<file path="src/rtl/match_scorer.sv">
// Multi-round tug-of-war match scorer: detects round wins at the playfield edges,
// keeps per-player scores, holds the round winner, restarts the playfield, latches the match result.
module match_scorer #(
  parameter int         WIN_ROUNDS = 3,
  parameter int         DISP_HOLD  = 50000000,
  parameter logic [6:0] OFF        = 7'b1111111
) (
  input  logic       clk,
  input  logic       reset,
  input  logic       L,
  input  logic       R,
  input  logic       NL,
  input  logic       NR,
  output logic       round_reset,
  output logic [6:0] disp_p1,
  output logic [6:0] disp_p2,
  output logic [6:0] disp_win,
  output logic       match_over
);

  localparam int            CW         = (DISP_HOLD > 1) ? $clog2(DISP_HOLD) : 1;
  localparam logic [CW-1:0] HOLD_LOAD  = CW'(DISP_HOLD - 1);
  localparam logic [3:0]    WIN_SCORE  = 4'(WIN_ROUNDS);

  localparam logic [1:0] PLAY       = 2'd0;
  localparam logic [1:0] HOLD       = 2'd1;
  localparam logic [1:0] RESTART    = 2'd2;
  localparam logic [1:0] MATCH_OVER = 2'd3;

  logic [1:0]    r_state;
  logic [3:0]    r_p1_score;
  logic [3:0]    r_p2_score;
  logic [CW-1:0] r_hold_cnt;
  logic          r_winner;     // 0 = P1, 1 = P2

  logic       w_p1_hit;
  logic       w_p2_hit;
  logic [3:0] w_p1_next;
  logic [3:0] w_p2_next;

  assign w_p1_hit  = L & NL;
  assign w_p2_hit  = R & NR;
  assign w_p1_next = r_p1_score + 4'd1;
  assign w_p2_next = r_p2_score + 4'd1;

  function automatic logic [6:0] seg7(input logic [3:0] d);
    case (d)
      4'd0:    seg7 = 7'b1000000;
      4'd1:    seg7 = 7'b1111001;
      4'd2:    seg7 = 7'b0100100;
      4'd3:    seg7 = 7'b0110000;
      4'd4:    seg7 = 7'b0011001;
      4'd5:    seg7 = 7'b0010010;
      4'd6:    seg7 = 7'b0000010;
      4'd7:    seg7 = 7'b1111000;
      4'd8:    seg7 = 7'b0000000;
      4'd9:    seg7 = 7'b0010000;
      default: seg7 = OFF;
    endcase
  endfunction

  // NOTE: reset is sampled inside the clocked block (synchronous), and all state uses <= so
  // every register sees pre-edge values regardless of statement order.
  always_ff @(posedge clk) begin
    if (reset) begin
      r_state    <= PLAY;
      r_p1_score <= 4'd0;
      r_p2_score <= 4'd0;
      r_hold_cnt <= '0;
      r_winner   <= 1'b0;
    end else begin
      case (r_state)
        PLAY: begin
          // P1 wins ties: only one player can score per cycle.
          if (w_p1_hit) begin
            r_p1_score <= w_p1_next;
            r_winner   <= 1'b0;
            if (w_p1_next == WIN_SCORE) begin
              r_state <= MATCH_OVER;
            end else begin
              r_state    <= HOLD;
              r_hold_cnt <= HOLD_LOAD;
            end
          end else if (w_p2_hit) begin
            r_p2_score <= w_p2_next;
            r_winner   <= 1'b1;
            if (w_p2_next == WIN_SCORE) begin
              r_state <= MATCH_OVER;
            end else begin
              r_state    <= HOLD;
              r_hold_cnt <= HOLD_LOAD;
            end
          end
        end
        HOLD: begin
          if (r_hold_cnt == '0) begin
            r_state <= RESTART;
          end else begin
            r_hold_cnt <= r_hold_cnt - 1'b1;
          end
        end
        RESTART: r_state <= PLAY;
        default: r_state <= MATCH_OVER;
      endcase
    end
  end

  assign round_reset = (r_state == RESTART);
  assign match_over  = (r_state == MATCH_OVER);
  assign disp_p1     = seg7(r_p1_score);
  assign disp_p2     = seg7(r_p2_score);

  // NOTE: default first so every path assigns disp_win and no latch is inferred.
  always_comb begin
    disp_win = OFF;
    if (r_state == HOLD || r_state == MATCH_OVER) begin
      disp_win = r_winner ? 7'b0100100 : 7'b1111001;
    end
  end

endmodule

</file>
<file path="config.mk">
export PLATFORM = asap7
export DESIGN_NAME = match_scorer
export DESIGN_NICKNAME = d
export VERILOG_FILES = /design/src/rtl/match_scorer.sv
export SDC_FILE = /design/constraint.sdc
export NUM_CORES = 1
export LEC_CHECK = 0
export BUFFER_PORTS_ARGS = -buffer_cell BUFx4_ASAP7_75t_R
export CAP_MARGIN = 20
export CORE_ASPECT_RATIO = 0.7
export CORE_UTILIZATION = 37
export CORNER = WC
export CTS_CLUSTER_DIAMETER = 5
export DETAILED_ROUTE_END_ITERATION = 7
export PLACE_DENSITY_LB_ADDON = 0.25
export SLEW_MARGIN = 20
export SYNTH_ARGS = -nofsm -noshare
export SYNTH_HDL_FRONTEND = slang
export SYNTH_SLANG_ARGS = --single-unit
export TNS_END_PERCENT = 30
</file>
<file path="constraint.sdc">
# times in ps, capacitances in fF
create_clock -name clk -period 550 [get_ports clk]
set_clock_uncertainty 5 [all_clocks]
set_input_delay 110 -clock clk [delete_from_list [all_inputs] [get_ports clk]]
set_output_delay 110 -clock clk [all_outputs]
set_load 10 [all_outputs]
</file>
# Word-level counts from Yosys, hierarchy flattened
# Memory sizes are Yosys's and may differ from the RTL's. A register that Yosys moved wholly into a read port is not among the register bits.
# Cells that the tools add are included.
# word_totals
regBits,37
romBits,224
in_bits,6
word_cells,53
mem_count,2
# mem_list
memory,words,word_bits,read_ports,rd_ports_with_merged_regs,write_ports,line,source
(no name shown),16,7,1,1,0,47,case (d)
(no name shown),16,7,1,1,0,47,
# classes
addsub,3
n_eq_ne,10
n_mux,20
bitwise,3
n_reduce_logical,10
# ops
op,n
26-bit 2-to-1 mux,5
26-bit case mux with 2 select lines,1
26-bit logical NOT,1
26-bit by 1-bit subtractor with 26-bit output (second input constant),1
4-bit 2-to-1 mux,4
7-bit 2-to-1 mux,2
2-bit 2-to-1 mux,5
3-bit != test (second input constant),3
4-bit by 1-bit adder with 4-bit output (second input constant),2
4-bit by 2-bit == test with 1-bit output (second input constant),2
2-bit case mux with 3 select lines,1
2-bit AND reduction,3
5-bit AND reduction,1
2-bit == test (second input constant),2
2-bit != test (second input constant),2
2-bit nonzero test,2
3-bit AND reduction,1
1-bit bitwise AND,2
2-bit by 1-bit == test with 1-bit output (second input constant),1
2-bit logical NOT,1
1-bit 2-to-1 mux,2
1-bit logical OR,1
1-bit inverter,1

# Depth between registers and ports, before layout
# Gate-level depths: netlist (run 1).
# logic_depth
word_depth,6
mapped_depth,9
depth_no_buf,7

# Worst setup path after synthesis (run 1)
# No wires, ideal clock.
# synth_path
kind,flip-flop to flip-flop
from,reg r_state[0]
to,reg r_hold_cnt[2]
setup_time_ps,27.6
arrival_time_ps,500.3
slack_ps,17.2
stages_incl_launch_ff,10
n_path_buf,3
synth_period_minus_slack_ps,532.8
cell_sequence,DFFHQNx1 > BUFx2 > INVx1 > NAND2x1 > BUFx2 > AO21x1 > AO21x1 > AO21x1 > OA211x2 > BUFx2
# synth_via
elab_chain_cells,3
elab_cells_between_ends,9
cone_classes,eq/ne (5); mux (1); reduce/logical (3)
# synth_rtl
item,line,source
"start, declared",30,logic [1:0] r_state;
"start signal, assigned",66,r_state <= PLAY;
"start signal, assigned",79,r_state <= MATCH_OVER;
"start signal, assigned",81,r_state <= HOLD;
2-bit by 1-bit == test with 1-bit output / 2-bit logical NOT (equally long branches),72,case (r_state)
2-bit != test (no line) (tied with other cells),-,
5-bit AND reduction (no line),-,
"end signal, assigned",99,r_hold_cnt <= r_hold_cnt - 1'b1;
"end, declared",33,logic [CW-1:0] r_hold_cnt;
# Several ways; a longest one is shown, not always the timed one.
# A chain may end at the register's enable or synchronous reset.

# Worst setup path in the final report (run 1)
# layout_path
from,reg r_hold_cnt[16]
to,reg r_hold_cnt[10]
# layout_via
elab_chain_cells,3
# layout_rtl
item,line,source
26-bit logical NOT,96,if (r_hold_cnt == '0) begin
2-bit != test (no line),-,
5-bit AND reduction (no line),-,
# No other way between the ends.

==> impl_metrics.yaml, run 1 <==
detailed_routing:
  remaining_drc_errors: 0
  post_drt_wl_per_cell_um: 1.85
  wl_um: 860
  final_antenna_net_count: 0
  viasPerCell: 7.27
  drt_pass1_iterations: 3
  num_vias: 3375
  drt-initial-drc-count: 79
die:
  die_x_um: 15.3
  die_area_sq_um: 172
  boundaryPins: 29
  rows: 34
  core_area_sq_um: 121
  die_h_um: 11.3
  start_util_pct: 37.6
placed_design:
  portBuffers: 27
  dp_hpwl_um: 628
  gp_congestion: 0.524
  placed_area_sq_um: 48.7
critical_path:
  reg2reg_depth: 7
  r2r_start: "r_hold_cnt[16]$_SDFFE_PP0P_"
  worst-r2r-setup-slack_ps: 59
  startpoint: "r_hold_cnt[16]$_SDFFE_PP0P_"
  cp.depth: 7
  crit_path_end_kind: "flop"
  crit_type: "reg2reg"
  max_stage_delay_ps: 113
  regToRegEndpoint: "r_hold_cnt[10]$_SDFFE_PP0P_"
  path_cells: "AND4x2, AND4x2, AOI21x1, AO21x1, BUFx6f, AOI211x1, AO21x1"
  worstSetupEndpoint: "r_hold_cnt[10]$_SDFFE_PP0P_"
  worstPathArrival_ps: 551
  required_ps: 610
  slowest_stage: "DFFHQNx1"
  worst-path-buf-inv: 1
  critPathLaunchType: "flop"
  cp_top_family: "compound AO/OA/AOI/OAI gates"
  cp_max_fo: 11
global_route:
  gr-usage-all-layers_pct: 6.25
  grt_remaining_overflow: 0
  grt_pass1_wl_mm: 1.39
  first_global_vias: 2897
  grt_max_degree: 23
synthesis:
  synth_area_sq_um: 45.5
  synth_top_area_share_pct: 32.7
  synth.area.top_cells: "DFFHQNx1, AO21x1, AND3x1"
  avgSynthCellArea_sq_um: 0.121
  synth_flop_cell: "DFFHQNx1"
  synth_cells: 377
  yosysMostFrequentCell: "DFFHQNx1"
  synth_nets: 383
  synth.distinct_cells: 36
  seq_area_frac_synth_pct: 32.7
  yosys_warnings: 1
  synth_common_cells: "DFFHQNx1, INVx1, AO21x1"
  ys_seq_elements: 51
  yosysTopAreaCell: "DFFHQNx1"
  synthArstFlopShare_pct: 0
clock_network:
  clk_pin_slew_worst_paths_ps: 44
  post_cts_resize_count: 0
  cts_tree: "done"
  cts_made_buffers: 5
  cts-root-buf: "BUFx4"
  hold_buffers: 0
  insertion_delay_ps: 85
  postCtsSetupRepairBufs: 0
  clock_path_buffers: 2
  htreeDepth: 2
  cts_num_sinks: 51
sta:
  layout_min_cycle_time_ps: 491
  hold_ws_ps: 58.4
  setup_viol: 0
  worst_pin_slew_ps: 192
  hold_violations: 0
  rsz0062_at_grt: "no"
  tns_ps: 0
  slew_headroom_pct: 40.0
  slew_violations: 0
  fmax_ghz: 2.04
  min_period_over_period_pct: 89.3
run_status:
  status: "finished, final reports clean"
min_path:
  hold_depth: 2
  hold_path.class: "in2reg"
pwr:
  ir_drop_mv: 1.57
  power_switching_w: 0.0000965
  seqPwrFrac_pct: 42.6
  comb_power_share_pct: 38.9
  power.total_w: 0.000268
  p_per_area_nw_per_um2: 5410
  pwr-share-clk_pct: 18.5
  leakage_nw: 631
  internal_power_w: 0.000171
  switching_share_pct: 35.9
finish:
  layout.nets: 401
  fin_area_sq_um: 49.6
  drive_above_1_share_pct: 31.3
  diodes: 0
  area_growth_pct: 9.11
  fin_util_pct: 41.0
run:
  cap_violations: 0
==> sequential cells by signal (all words and copies together) (netlist names) <==
| name | flops |
|---|---|
| r_hold_cnt | 26 |
| disp_p1 | 7 |
| disp_p2 | 7 |
| r_p1_score | 4 |
| r_p2_score | 4 |
| r_state | 2 |
| r_winner | 1 |
==> power groups by stage <==
stage / Combinational [W] / Sequential [W] / Clock, W
floorplan: 0.0000941 / 0.000117 / 0
global placement: 0.000104 / 0.000118 / 0
detailed placement: 0.000104 / 0.000118 / 0
CTS: 0.000105 / 0.000114 / 0.0000509
global route: 0.000110 / 0.000115 / 0.0000535
finish: 0.000104 / 0.000114 / 0.0000496
==> cell usage in the layout (no fill, tap or decap), types with 5 or more instances in the layout <==
master	synthesis	final
OA211x2	8	8
OR2x2	5	5
AOI211x1	11	11
BUFx2	25	16
NAND2x1	16	16
AO21x1	32	32
DFFHQNx1	51	51
AND3x1	31	31
OAI21x1	9	9
AND2x2	19	19
OR3x1	15	15
AND4x1	11	11
INVx1	46	46
NOR2x1	17	17
OR4x1	5	5
AOI21x1	9	9
OA21x2	20	20
BUFx4	0	32
XNOR2x2	7	7
==> layer usage <==
metal  routed length (um)  vias up  part of all wire, %  global-route usage (%)
M1                      -     1338                    -                       -
M2                    405     1828                   47                    16.7
M3                    360      186                   42                    10.4
M4                     75       23                  8.7                    2.02
M5                     18        0                  2.1                    1.54
M6                      0        0                    0                       0
M7                      0        -                    0                       0
==> cell type report <==
type                            instances  area (sq um)
Fill cell                             594          71.3
Inverter                               49          2.19
Sequential cell                        51          14.9
Timing Repair Buffer                   44          4.07
Tap cell                               68          1.98
Multi-Input combinational cell        243          25.6
Clock inverter                          1        0.0729
Tie cell                                1        0.0437
Clock buffer                            7         0.831
==> through the flow <==
stage / std cells / setup WS, ps
final: 464 / 58.7
after global routing: 464 / 38.2
after CTS: 464 / 60.2
after detailed placement: 456 / 54.0
after global placement: 456 / 54.3
after floorplan: 377 / 17.2
==> cells by family (layout without fill, tap and decap cells) <==
family | Yosys count | in the layout | synth area share, %
and+or+nand+nor | 131 | 131 | 26.6
xor gates and xnor gates | 7 | 7 | 2.47
AOI/OAI and AO/OA | 103 | 103 | 26.5
adders and majority gates | 2 | 2 | 0.577
other | 1 | 1 | 0.0962
DFF | 51 | 51 | 32.7
buffers and inverters | 82 | 101 | 11.0
==> worst min-delay path by stage <==
stage	startpoint	slack, ps	endpoint
2_1_floorplan	r_hold_cnt[23]$_SDFFE_PP0P_	86	r_hold_cnt[23]$_SDFFE_PP0P_
3_3_place_gp	r_hold_cnt[23]$_SDFFE_PP0P_	90	r_hold_cnt[23]$_SDFFE_PP0P_
3_5_place_dp	r_hold_cnt[7]$_SDFFE_PP0P_	89	r_hold_cnt[7]$_SDFFE_PP0P_
4_1_cts	reset	56	r_state[0]$_SDFFE_PP0P_
5_1_grt	reset	56	r_state[0]$_SDFFE_PP0P_
6_report	reset	58	r_state[0]$_SDFFE_PP0P_
(Power assumes the default switching activity.)
==> run 2: changes to the inputs <==
--- a/config.mk
+++ b/config.mk
@@ -7,6 +7,8 @@
 export LEC_CHECK = 0
 export BUFFER_PORTS_ARGS = -buffer_cell BUFx4_ASAP7_75t_R
 export CAP_MARGIN = 20
+export CELL_PAD_IN_SITES_DETAIL_PLACEMENT = 1
+export CELL_PAD_IN_SITES_GLOBAL_PLACEMENT = 2
 export CORE_ASPECT_RATIO = 0.7
 export CORE_UTILIZATION = 37
 export CORNER = WC
==> impl_metrics.yaml, run 2 (synthesized netlist as in run 1, its figures left out) <==
die:
  core_area_sq_um: 121
  boundaryPins: 29
  die_area_sq_um: 172
  start_util_pct: 37.6
  rows: 34
  die_h_um: 11.3
  die_x_um: 15.3
finish:
  n_fill_cell: 761
  fin_util_pct: 41.0
  drive_above_1_share_pct: 31.3
  area_growth_pct: 9.11
  fin_area_sq_um: 49.6
  largest_reg_flops: 26
  final_common_cell: "DFFHQNx1"
  diodes: 0
  top_register: "r_hold_cnt"
  layout.nets: 401
  final_cell_mix: "DFFHQNx1, INVx1, AO21x1, BUFx4, AND3x1"
critical_path:
  worst-r2r-setup-slack_ps: 67
  crit_type: "reg2reg"
  startpoint: "r_hold_cnt[16]$_SDFFE_PP0P_"
  crit_path_end_kind: "flop"
  worstSetupEndpoint: "r_hold_cnt[3]$_SDFFE_PP0P_"
  worstPathArrival_ps: 563
  reg2reg_depth: 7
  critPathLaunchType: "flop"
  cp_max_fo: 13
  r2r_start: "r_hold_cnt[16]$_SDFFE_PP0P_"
  required_ps: 631
  regToRegEndpoint: "r_hold_cnt[3]$_SDFFE_PP0P_"
pwr:
  power_switching_w: 0.0000987
  seqPwrFrac_pct: 42.4
  pwr-share-clk_pct: 18.9
  comb_power_share_pct: 38.7
  p_per_area_nw_per_um2: 5450
  ir_drop_mv: 1.42
  switching_share_pct: 36.5
  internal_power_w: 0.000171
  leakage_nw: 631
clock_network:
  clock_path_buffers: 2
  post_cts_resize_count: 0
  hold_buffers: 0
  htreeDepth: 2
  cts_num_sinks: 51
  cts_made_buffers: 5
  cts-root-buf: "BUFx4"
  clk_pin_slew_worst_paths_ps: 47
  insertion_delay_ps: 87
  postCtsSetupRepairBufs: 0
  cts_tree: "done"
detailed_routing:
  remaining_drc_errors: 0
  drt-initial-drc-count: 77
  final_antenna_net_count: 0
  num_vias: 3344
  viasPerCell: 7.21
  drt_pass1_iterations: 2
  wl_um: 913
  post_drt_wl_per_cell_um: 1.97
global_route:
  grt_max_degree: 23
  first_global_vias: 3064
  grt_remaining_overflow: 0
  top_usage_layer: "M2"
  grtUsagem3_pct: 11.5
  gr-usage-all-layers_pct: 6.63
  grt_pass1_wl_mm: 1.47
  m4_usage_pct: 2.09
  grtUsagem2_pct: 17.4
sta:
  min_period_over_period_pct: 87.7
  fin_ws_ps: 67.4
  worst_pin_slew_ps: 128
  hold_violations: 0
  slew_violations: 0
  fmax_ghz: 2.07
  hold_ws_ps: 71.6
  setup_viol: 0
  slew_headroom_pct: 60.0
  tns_ps: 0
  layout_min_cycle_time_ps: 483
  rsz0062_at_grt: "no"
placed_design:
  dp_slack_ps: 69.3
  portBuffers: 27
  gp_congestion: 0.521
  dp_hpwl_um: 661
  placed_area_sq_um: 48.7
run_status:
  status: "finished, final reports clean"
run:
  cap_violations: 0
min_path:
  hold_path.class: "in2reg"
==> run 2: cell counts in the layout (fill, tap and decap cells not counted) <==
Identical to the previous run, type by type.
==> run 2: worst max-delay path, cell delays in order, from the launching register on <==
cell and delay [ps]:
DFFHQNx1 113, AND4x2 78, AND4x2 60, AOI21x1 21, AO21x1 58, BUFx6f 48
OA211x2 58, OA21x2 37
==> run 2: through the flow <==
stage                     power [W]  instances
after detailed placement   0.000223        456
after CTS                  0.000271        464
after floorplan            0.000212        377
after global routing       0.000280        464
after global placement     0.000222        456
final                      0.000270        464
==> run 2: worst min path at each step <==
stage / slack, ps / cells after the start / end / startpoint
2_1_floorplan: 86 / 1 / r_hold_cnt[23]$_SDFFE_PP0P_ / r_hold_cnt[23]$_SDFFE_PP0P_
3_3_place_gp: 89 / 2 / r_hold_cnt[7]$_SDFFE_PP0P_ / r_hold_cnt[7]$_SDFFE_PP0P_
3_5_place_dp: 92 / 2 / r_hold_cnt[7]$_SDFFE_PP0P_ / r_hold_cnt[7]$_SDFFE_PP0P_
4_1_cts: 70 / 2 / r_state[0]$_SDFFE_PP0P_ / reset
5_1_grt: 71 / 2 / r_state[0]$_SDFFE_PP0P_ / reset
6_report: 72 / 2 / r_state[0]$_SDFFE_PP0P_ / reset
==> run 2: power groups by stage <==
stage,logic (W),registers [W],clock network (W)
after floorplan,0.0000941,0.000117,0
after global routing,0.000110,0.000116,0.0000543
after global placement,0.000104,0.000118,0
final,0.000105,0.000115,0.0000512
after CTS,0.000105,0.000115,0.0000518
after detailed placement,0.000105,0.000118,0
==> run 2: area by class of cell <==
class / count / area (sq um) / share of cell area, %
clock buffers: 7 / 0.831 / 1.67
clock inverters: 1 / 0.0729 / 0.147
inverters: 49 / 2.19 / 4.41
multi-input cells: 243 / 25.6 / 51.5
flip-flops and latches: 51 / 14.9 / 30.0
well taps: 68 / 1.98 / 4.00
tie cells: 1 / 0.0437 / 0.0882
repair buffers: 44 / 4.07 / 8.20
==> run 2: metal layers <==
layer | wire length, um | share of wire [%] | vias up
M3 | 395 | 43 | 133
M6 | 0 | 0 | 0
M1 | - | - | 1338
M4 | 62 | 6.8 | 23
M7 | 0 | 0 | -
M2 | 438 | 48 | 1850
M5 | 17 | 1.9 | 0
